File: config.mk
export PLATFORM = asap7
export DESIGN_NAME = phase_sequencer
export DESIGN_NICKNAME = d
export VERILOG_FILES = /design/src/rtl/phase_sequencer_pkg.sv /design/src/rtl/phase_sequencer_button_sync.sv /design/src/rtl/phase_sequencer.sv
export SDC_FILE = /design/constraint.sdc
export NUM_CORES = 1
export LEC_CHECK = 0
export ABC_AREA = 1
export BUFFER_PORTS_ARGS = -buffer_cell BUFx2_ASAP7_75t_R
export CORE_ASPECT_RATIO = 0.75
export CORE_UTILIZATION = 55
export CORNER = BC
export CTS_CLUSTER_DIAMETER = 25
export DETAILED_ROUTE_END_ITERATION = 10
export PLACE_DENSITY = 0.84
export SLEW_MARGIN = 30
export SYNTH_ARGS = -nofsm -noshare
export SYNTH_HDL_FRONTEND = slang
export SYNTH_HIERARCHICAL = 1
export SYNTH_MINIMUM_KEEP_SIZE = 0
export SYNTH_SLANG_ARGS = --single-unit
File: constraint.sdc
# times in ps, capacitances in fF
create_clock -name clk -period 228 [get_ports clk]
set_clock_uncertainty 5 [all_clocks]
set_input_delay 57 -clock clk [delete_from_list [all_inputs] [get_ports clk]]
set_output_delay 57 -clock clk [all_outputs]
set_load 5 [all_outputs]
File: src/rtl/phase_sequencer_pkg.sv
// ============================================================================
// sequencer_defs : shared state encoding and widths for phase_sequencer
// Revision: 1.0
// ============================================================================
`default_nettype none

package sequencer_defs;

   localparam int PHASE_W  = 3;
   localparam int ICOUNT_W = 16;

   typedef enum logic [1:0] {
      ST_IDLE   = 2'd0,
      ST_RUN    = 2'd1,
      ST_HALTED = 2'd2
   } state_e;

   typedef logic [PHASE_W-1:0]  phase_t;
   typedef logic [ICOUNT_W-1:0] icount_t;

   function automatic phase_t to_phase(input int unsigned n);
      return phase_t'(n);
   endfunction

endpackage

`default_nettype wire

File: src/rtl/phase_sequencer_button_sync.sv
// ============================================================================
// button_sync : synchronizer plus falling-edge detector for an active-low
//               push button that is asynchronous to clk
// Revision: 1.0
// ============================================================================
`default_nettype none

module button_sync #(
   parameter int SYNC_STAGES = 2
) (
   input  logic clk,
   input  logic rst,
   input  logic exec_i,
   output logic level_o,
   output logic press_o
);

   logic [SYNC_STAGES-1:0] sync_q;
   logic                   level_q;
   logic                   press_q;

   // Reset loads "released" everywhere so deasserting rst cannot fake a press.
   always_ff @(posedge clk) begin
      if (!rst) begin
         sync_q  <= '1;
         level_q <= 1'b1;
         press_q <= 1'b0;
      end else begin
         sync_q  <= {sync_q[SYNC_STAGES-2:0], exec_i};
         level_q <= sync_q[SYNC_STAGES-1];
         press_q <= level_q & ~sync_q[SYNC_STAGES-1];
      end
   end

   assign level_o = level_q;
   assign press_o = press_q;

endmodule

`default_nettype wire

File: src/rtl/phase_sequencer.sv
// ============================================================================
// phase_sequencer : IDLE/RUN/HALTED instruction phase sequencer driven by a
//                   push button, with single-step, halt and instruction count
// Revision: 1.0
// ============================================================================
`default_nettype none

module phase_sequencer
   import sequencer_defs::*;
#(
   parameter int PHASES      = 5,
   parameter int PC_PHASE    = 5,
   parameter int SYNC_STAGES = 2
) (
   input  logic                clk,
   input  logic                rst,
   input  logic                exec,
   input  logic                step,
   input  logic                hlt,
   output logic [PHASE_W-1:0]  phase,
   output logic                pc_e,
   output logic                running,
   output logic                halted,
   output logic [ICOUNT_W-1:0] icount
);

   localparam phase_t c_last_phase = to_phase(PHASES);
   localparam phase_t c_pc_phase   = to_phase(PC_PHASE);

   state_e  state_q,  state_d;
   phase_t  phase_q,  phase_d;
   icount_t icount_q, icount_d;
   logic    stop_q,   stop_d;
   logic    hlt_q,    hlt_d;
   logic    pc_e_q,   pc_e_d;

   logic    w_btn_level;
   logic    w_btn_press;
   logic    w_press;
   logic    w_stop_any;
   logic    w_hlt_any;

   button_sync #(
      .SYNC_STAGES (SYNC_STAGES)
   ) u_button_sync (
      .clk     (clk),
      .rst     (rst),
      .exec_i  (exec),
      .level_o (w_btn_level),
      .press_o (w_btn_press)
   );

   // The pulse is emitted together with the low level it detected.
   assign w_press = w_btn_press & ~w_btn_level;

   always_comb begin
      state_d    = state_q;
      phase_d    = phase_q;
      icount_d   = icount_q;
      stop_d     = stop_q;
      hlt_d      = hlt_q;
      w_stop_any = stop_q | w_press;
      w_hlt_any  = hlt_q | hlt;

      case (state_q)
         ST_IDLE, ST_HALTED: begin
            if (w_press) begin
               state_d = ST_RUN;
               phase_d = phase_t'(1);
            end
         end
         ST_RUN: begin
            if (phase_q == c_last_phase) begin
               // Boundary: requests seen during this instruction, including
               // this very cycle, decide what follows; halt wins over stop.
               icount_d = icount_q + icount_t'(1);
               stop_d   = 1'b0;
               hlt_d    = 1'b0;
               if (w_hlt_any) begin
                  state_d = ST_HALTED;
                  phase_d = '0;
               end else if (w_stop_any || step) begin
                  state_d = ST_IDLE;
                  phase_d = '0;
               end else begin
                  phase_d = phase_t'(1);
               end
            end else begin
               phase_d = phase_q + phase_t'(1);
               stop_d  = w_stop_any;
               hlt_d   = w_hlt_any;
            end
         end
         default: begin
            state_d = ST_IDLE;
            phase_d = '0;
            stop_d  = 1'b0;
            hlt_d   = 1'b0;
         end
      endcase

      pc_e_d = (state_d == ST_RUN) && (phase_d == c_pc_phase);
   end

   always_ff @(posedge clk) begin
      if (!rst) begin
         state_q  <= ST_IDLE;
         phase_q  <= '0;
         icount_q <= '0;
         stop_q   <= 1'b0;
         hlt_q    <= 1'b0;
         pc_e_q   <= 1'b0;
      end else begin
         state_q  <= state_d;
         phase_q  <= phase_d;
         icount_q <= icount_d;
         stop_q   <= stop_d;
         hlt_q    <= hlt_d;
         pc_e_q   <= pc_e_d;
      end
   end

   assign phase   = phase_q;
   assign pc_e    = pc_e_q;
   assign running = (state_q == ST_RUN);
   assign halted  = (state_q == ST_HALTED);
   assign icount  = icount_q;

endmodule

`default_nettype wire

### Word level (Yosys, flattened, before mapping)

Cells that the tools add are included.

* $add $sub $neg: 2
* $mul: 0
* div/mod/pow operators: 0
* order comparisons: 0
* equal/unequal tests: 5
* shift-type cells: 0
* muxes and demuxes: 14
* bitwise operators: 6
* reductions and logical operators: 5

Operators with widths (count)
* 16-bit by 1-bit adder with 16-bit output (second input constant): 1
* 2-bit 2-to-1 mux: 4
* 3-bit == test (second input constant): 2
* 3-bit 2-to-1 mux: 2
* 3-bit one-hot mux with 2 select lines: 1
* 2-bit by 1-bit == test with 1-bit output (second input constant): 2
* 1-bit 2-to-1 mux: 4
* 1-bit one-hot mux with 2 select lines: 2
* 2-bit one-hot mux with 2 select lines: 1
* 3-bit by 1-bit adder with 3-bit output (second input constant): 1
* 1-bit AND: 2
* 2-bit == test (second input constant): 1
* 2-bit zero test: 1
* 1-bit inverter: 2
* 1-bit OR: 2
* 2-bit AND reduction: 1
* 2-bit OR reduction: 1
* 1-bit logical AND: 1
* 1-bit logical OR: 1

* flip-flop bits (word level): 28
* bits in latches: 0
* bits in writable memories: 0
* bits in read-only memories: 0
* output and inout bits: 22
* logic and storage cells: 41
* memories kept: 0

### Longest topological paths before layout

Gate-level depths: netlist (run 1).

* word-level depth: 10
* gate-level depth with buffers: 9
* gate-level depth less buffers: 9

### Cells and area by module

Netlist (run 1), hierarchy kept.

Modules (own cells, without submodules)
* phase_sequencer: instances 1, cells an instance 168, area an instance 20.048 sq um, seq. area each 6.998 sq um
* button_sync: instances 1, cells an instance 11, area an instance 1.764 sq um, seq. area each 1.166 sq um

### Worst setup path before layout (run 1)

Ideal clock, no wire load.

* path kind: register to register
* start point: register state_q[0]
* end point: register icount_q[11], in the netlist icount[11]
* arrival: 169.4 ps
* data required time: 207.7 ps
* setup slack: 38.3 ps
* cell stages (with the launch flop): 8
* buffers on the path: 0
* clock period less this slack: 189.7 ps
* path through: DFFHQNx1 NOR2x2 INVx4 NOR2x2 NAND3x2 INVx4 NAND3x2 AND3x1

* cells in the longest elaborated chain, start to end: 2

Ends and longest elaborated chain
* start: declaration: RTL line phase_sequencer.sv:30 `state_e state_q, state_d;`
* start signal: assignment: RTL line phase_sequencer.sv:114 `state_q <= state_d;`
* 2-bit by 1-bit == test with 1-bit output
* net running: RTL line phase_sequencer.sv:22 `output logic running,`
* 2-bit AND reduction (no line)
* end signal: assignment: RTL line phase_sequencer.sv:116 `icount_q <= icount_d;`
* end: declaration: RTL line phase_sequencer.sv:32 `icount_t icount_q, icount_d;`

The timed path passes the listed nets, and every way through them passes these cells.
A chain may end at the register's enable or synchronous reset.

### Final worst setup path (run 1)

* start point: register state_q[0]
* end point: output port halted

* cells in the longest elaborated chain, start to end: 1

Ends and longest elaborated chain
* 2-bit == test: RTL line phase_sequencer.sv:126 `assign halted = (state_q == ST_HALTED);`
* end: declaration: RTL line phase_sequencer.sv:23 `output logic halted,`

Every way passes these cells.

==> summary.md, run 1 <==
| Metric | Value |
|---|---|
| Layout Cell Area excl Fill | roughly 25 um2 |
| VDD IR-drop max | 3.323 mV |
| WL M3 | roughly 180 um |
| Clock latency on the worst-skew pair | approximately 38 ps |
| Antenna cell count | 0 |
| PwrDens | 11260 nW/um2 |
| Status | finished clean |
| Max-slew headroom | 85.45% |
| PostCTS Resize Cnt | 0 |
| Num CTS Buffers | 3 |
| Pin count of the biggest net entering global routing | 16 |
| DRT iter0 DRCs | 20 |
| Hold-fix buffers, CTS | 0 |
| Max Cap Violations | 0 |
| DR vias | 1459 |
| Clock buffer depth | 2 |
| CTS tree | built |
| R2r setup slk | between 30 and 40 ps |
| Layout cell share with drive strength beyond 1 | between 30% and 40% |
| Die width | 9.271 um |
| Total Power | roughly 0.28 mW |
| Top Metal Used | M5 |
| Average cell area after synthesis | between 0.1 and 0.15 um2 |
| Synth cell types | 24 |
| Hold Crit Depth | 3 |
| Final TNS setup | 0 ps |
| DP Wirelength | between 200 and 300 um |
| Final worst-path cycle share | around 96% |
| Clock Sinks | 28 |
| Clock group share of total power | 29.9% |
| R2R Path End | icount[10] |
| Initial Utilization | 58.76% |
| Hold Path End | u_button_sync/sync_q[0] |
| Residual DRC | 0 |
| # port buffers | 26 |
| Post-layout util | between 60% and 70% |
| Reg2Reg Depth | 7 |
| Req. time, crit path | around 170 ps |
| Fmax | 4583 MHz |
| Crit end category | output port |
| Final setup violation count | 0 |
| CTS clock-pin slew for the worst setup and hold paths | between 30 and 40 ps |
| Wl on M2 | 132 um |
| Yosys reg bits | 28 |
| Mapped Cells | roughly 180 |
| Final max-slew violation count | 0 |
| M4 WL | about 28 um |
| Sw frac | a little under a quarter |
| Final net count | approximately 210 |
| Total Wirelength | between 300 and 400 um |
| Global-route usage over all layers | approximately 6.5% |
| Most frequent cells in the layout | 32 x INVx1, 29 x BUFx2, 28 x DFFHQNx1 |
| Grt ovf | 0 |
| Row count | 19 |
| Static leakage | 15.42 nW |
| RSZ-0062 raised after global routing | no |
| Syn nets | approximately 180 |
| CP Launch Type | flop |
| Commonest non-fill, non-tap cell in the layout | INVx1 |
| CTS root buf | BUFx2 |
| Layout area overhead | 14.70% |
| Tmin final | approximately 220 ps |
| Critical-path maximum fanout | 5 |
| Hold WC Path Type | input pin to flop |
| Detailed Routing Iterations Pass 1 | 3 |
| Final cell count without fillers | ~250 |
| Seq pwr share | 65.9% |
| NetSw | roughly 0.064 mW |
| Hold path start | exec |
| Postcts setup bufs | 0 |
| WP data arrival | about 160 ps |
| Post-route ant nets | 0 |
| Core area | approximately 37 um2 |
| Die area | 69.10 um2 |
| Wire length of the first global-routing pass | between 500 and 600 um |
| Synthesized area | 21.81 um2 |
| Die H | between 7 and 8 um |
| Routed vias/inst | 5.931 |
| Comb pwr share | under 10% |
| Yosys warns | 33 |
| Io pins | 27 |
| Wire per inst | 1.435 um |
| H-Tree Depth | 1 |
| Reg2reg start | state_q[0] |
| Worst-Margin Slew | 46.56 ps |
| Seq/Total Area, Yosys | a little under two fifths |
| Number of failing hold endpoints at the final stage | 0 |
| DP Area | between 20 and 25 um2 |
| GP Congestion | 0.5113 |
| Vias in the first global route | between 1000 and 1500 |
| Pint | 0.2181 mW |
| DP Cell Count | approximately 240 |
| CP Class | flop to output port |
kinds of logic (layout without fill, tap and decap cells):
kind of cell / after synthesis / count (layout) / synth area share [%]
AOI/OAI and AO/OA: 35 / 35 / 17.05
DFF: 28 / 28 / 37.43
and+or+nand+nor: 75 / 75 / 35.90
buffers and inverters: 41 / 70 / 9.626
layer usage:
metal	vias up	track usage (%)
M1	614	-
M2	765	13.44
M3	63	13.56
M4	17	2.867
M5	0	1.409
M6	0	0
M7	-	0
flip-flops by register name, summed over array words and instances, names as in the netlist:
signal / count
u_button_sync/level_o: 1
icount: 16
state_q: 2
phase: 3
u_button_sync/sync_q: 2
pc_e: 1
u_button_sync/press_o: 1
hlt_q: 1
stop_q: 1
area by class of cell:
type	instances	area, um2
tap	38	1.108
fill	202	12.10
inverter	39	1.881
timing repair buffer	27	1.983
sequential	28	8.165
clock buffer	4	0.3353
multi-input combinational	110	11.55
worst max path at each step:
stage	startpoint	end	slack [ps]	depth (start not counted)
4_1_cts	state_q[0]	halted	9	3
5_1_grt	state_q[0]	halted	4	3
3_5_place_dp	state_q[0]	icount[5]	33	8
3_3_place_gp	state_q[0]	icount[11]	40	7
2_1_floorplan	state_q[0]	icount[11]	38	7
6_report	state_q[0]	halted	10	3
power by group through the flow:
| stage | logic (mW) | clock network (mW) | registers (mW) |
|---|---|---|---|
| after global routing | 0.0121 | 0.0908 | 0.186 |
| final | 0.0116 | 0.0844 | 0.186 |
| after detailed placement | 0.0115 | 0 | 0.193 |
| after global placement | 0.0113 | 0 | 0.193 |
| after floorplan | 0.00918 | 0 | 0.193 |
| after CTS | 0.0116 | 0.0860 | 0.186 |
stage by stage:
step / worst slack [ps] / hold slack (ps)
finish: 9.779 / 20.66
global route: 4.345 / 19.01
CTS: 9.478 / 20.01
detailed placement: 32.69 / 25.61
global placement: 39.72 / 25.69
floorplan: 38.27 / 25.18
critical path: stages (launching register included):
cell,delay [ps]
DFFHQNx1,55
INVx1,26
NOR2x1,14
BUFx2,22
synth_stat cells:
| library cell | n | area share, % |
|---|---|---|
| AND4x1 | 1 | 0.47 |
| AND3x1 | 12 | 4.8 |
| OR4x1 | 1 | 0.47 |
| NAND3x2 | 3 | 4.0 |
| INVx2 | 4 | 1.1 |
| NOR2x1 | 22 | 8.8 |
| NAND2x1 | 19 | 7.6 |
| INVx1 | 32 | 6.4 |
| INVx4 | 2 | 0.80 |
| OA21x2 | 11 | 5.1 |
| BUFx2 | 1 | 0.33 |
| OA211x2 | 3 | 1.6 |
| NOR3x1 | 2 | 1.5 |
| AOI21x1 | 6 | 3.2 |
| NAND3x1 | 1 | 0.74 |
| NAND2x2 | 2 | 1.3 |
| OAI21x1 | 7 | 3.7 |
| AO21x1 | 7 | 2.8 |
| INVx3 | 1 | 0.33 |
| DFFHQNx1 | 28 | 37 |
| AND2x2 | 7 | 2.8 |
| BUFx6f | 1 | 0.67 |
| NOR2x2 | 5 | 3.3 |
| AO32x1 | 1 | 0.53 |
No activity file was read; power rests on OpenSTA's default activity.
==> run 2, diff against run 1 <==
--- a/config.mk
+++ b/config.mk
@@ -13,6 +13,7 @@
 export CTS_CLUSTER_DIAMETER = 25
 export DETAILED_ROUTE_END_ITERATION = 10
 export PLACE_DENSITY = 0.84
+export RECOVER_POWER = 100
 export SLEW_MARGIN = 30
 export SYNTH_ARGS = -nofsm -noshare
 export SYNTH_HDL_FRONTEND = slang
==> run 2 against run 1 <==
  * First-iteration DRC count is 15% higher
  * Via count is 1.7% higher
  * Sequential share of layout area is 0.76 points higher
  * Design area is 2.3% lower
  * Count of clock-buffer cells in the layout stayed put
  * Sequential power hardly changed
  * Clock power is 1% higher
  * Critical path depth stayed put
  * Wire length is 0.57% higher
  * Total power is 0.28% higher
  * Fmax is 2.1% higher
  * Worst hold slack worse by 0.31 ps
  * Critical path type unchanged
==> summary.md, run 2 (synthesis results as in run 1) <==
| Metric | Value |
|---|---|
| R2R Path End | icount[14] |
| Fmax | 4680 MHz (+2.1%) |
| CTS clock-pin slew for the worst setup and hold paths | 35 ps (about the same) |
| Final max-slew violation count | 0 (unchanged) |
| CTS root buf | BUFx2 |
| Critical Path Sink | halted |
| Row count | 19 (unchanged) |
| Number of failing hold endpoints at the final stage | 0 (unchanged) |
| CTS tree | built |
| Final TNS setup | 0 ps (unchanged) |
| Max Cap Violations | 0 (unchanged) |
| Routed vias/inst | 6.033 (+1.7%) |
| Total Wirelength | 355 um (+0.57%) |
| Max reg flops | 16 (unchanged) |
| Die area | 69.10 um2 (unchanged) |
| Wire per inst | 1.443 um (+0.57%) |
| Initial Utilization | 58.76% (unchanged) |
| Wire length of the first global-routing pass | 599 um (unchanged) |
| M4 WL | 28 um (unchanged) |
| Most frequent cells in the layout | 36 x INVx1, 30 x BUFx2, 28 x DFFHQNx1 |
| R2r setup slk | 17 ps (-15 ps) |
| Die H | 7.453 um (unchanged) |
| WL M3 | 178 um (-0.56%) |
| Tmin final | 213.7 ps (-4.531 ps) |
| Residual DRC | 0 (unchanged) |
| Worst-Margin Slew | 45.29 ps (-1.263 ps) |
| VDD IR-drop max | 3.353 mV (+0.90%) |
| DR vias | 1484 (+1.7%) |
| DP Wirelength | 290.9 um (unchanged) |
| Final worst-path cycle share | 93.72% (-2.0 points) |
| Footprint of the multi-input gates | 11.05 um2 (-4.3%) |
| Crit end category | output port |
| Pin count of the biggest net entering global routing | 16 (unchanged) |
| Status | finished clean |
| Core area | 37.12 um2 (unchanged) |
| Clock latency on the worst-skew pair | 38 ps (about the same) |
| # port buffers | 26 (unchanged) |
| Die width | 9.271 um (unchanged) |
| Commonest non-fill, non-tap cell in the layout | INVx1 |
| Layout cell share with drive strength beyond 1 | 28.37% (-4.8 points) |
| Antenna cell count | 0 (unchanged) |
| Hold-fix buffers, CTS | 0 (unchanged) |
| Clock Sinks | 28 (unchanged) |
| Critical path origin | state_q[0] |
| Global-route usage over all layers | 6.456% (unchanged) |
| Vias in the first global route | 1426 (unchanged) |
| Postcts setup bufs | 0 (unchanged) |
| Reg2Reg Depth | 8 (+1) |
| Critical-path maximum fanout | 5 (unchanged) |
| Static leakage | 14.94 nW (-3.1%) |
| Final setup violation count | 0 (unchanged) |
| Reg2reg start | state_q[0] |
| Max-slew headroom | 85.85% (+0.39 points) |
| Post-route ant nets | 0 (unchanged) |
| DRT iter0 DRCs | 23 (+15%) |
| RSZ-0062 raised after global routing | no |
| Fillcell total | 208 (+3.0%) |
| Io pins | 27 (unchanged) |
| Hold WC Path Type | input pin to flop |
| Sequential cell area | 8.165 um2 (unchanged) |
| Final net count | 214 (unchanged) |
| Clock buffer depth | 2 (unchanged) |
| Wl on M2 | 136 um (+3.0%) |
| WP data arrival | 152 ps (-5 ps) |
| Req. time, crit path | 166 ps (about the same) |
| PwrDens | 11560 nW/um2 (+2.6%) |
| H-Tree Depth | 1 (unchanged) |
| Top Metal Used | M5 |
| GP Congestion | 0.5113 (unchanged) |
| Layout area overhead | 12.10% |
| Grt ovf | 0 (unchanged) |
| Num CTS Buffers | 3 (unchanged) |
| Detailed Routing Iterations Pass 1 | 3 (unchanged) |
| Total Power | 0.2826 mW (+0.28%) |
| CP Launch Type | flop |
| CP Class | flop to output port |
| PostCTS Resize Cnt | 0 (unchanged) |
-- run 2: power by group --
group / internal [mW] / leakage [nW] / switching [mW]
Clock: 0.0287 / 0.217 / 0.0569
Sequential: 0.185 / 4.52 / 0.000671
Combinational: 0.00418 / 10.2 / 0.00706
-- run 2: final cells by class --
class | count | area share (%)
multi-input combinational | 110 | 45.20
timing repair buffer | 27 | 8.050
clock buffer | 4 | 1.371
sequential | 28 | 33.39
tap | 38 | 4.532
inverter | 39 | 7.454
-- run 2: metal layers --
| metal | global-route usage (%) | vias to the layer above |
|---|---|---|
| M1 | - | 615 |
| M2 | 13.44 | 780 |
| M3 | 13.56 | 70 |
| M4 | 2.867 | 19 |
| M5 | 1.409 | 0 |
| M6 | 0 | 0 |
| M7 | 0 | - |
-- run 2: metrics by stage --
step / hold WS [ps] / instance area (um2) / util, % / setup WS [ps] / std cells
2_1_floorplan: 25.18 / 21.81 / - / 38.27 / 179
3_3_place_gp: 25.69 / 24.68 / 66.50 / 39.72 / 242
3_5_place_dp: 25.61 / 24.68 / 66.50 / 32.69 / 242
4_1_cts: 20.01 / 25.02 / 67.40 / 9.478 / 246
5_1_grt: 19.01 / 24.45 / 65.87 / 9.186 / 246
6_report: 20.35 / 24.45 / 65.87 / 14.31 / 246
-- run 2: worst max-delay path: stages, from the launching register on --
cell	delay, ps
DFFHQNx1	52
INVx1	25
NOR2x1	14
BUFx2	22
-- run 2: worst min-delay path by stage --
stage	start	to	cells after the start
floorplan	u_button_sync/sync_q[0]	u_button_sync/sync_q[1]	1
global placement	u_button_sync/sync_q[0]	u_button_sync/sync_q[1]	1
detailed placement	u_button_sync/sync_q[0]	u_button_sync/sync_q[1]	1
CTS	exec	u_button_sync/sync_q[0]	3
global route	exec	u_button_sync/sync_q[0]	3
finish	exec	u_button_sync/sync_q[0]	3
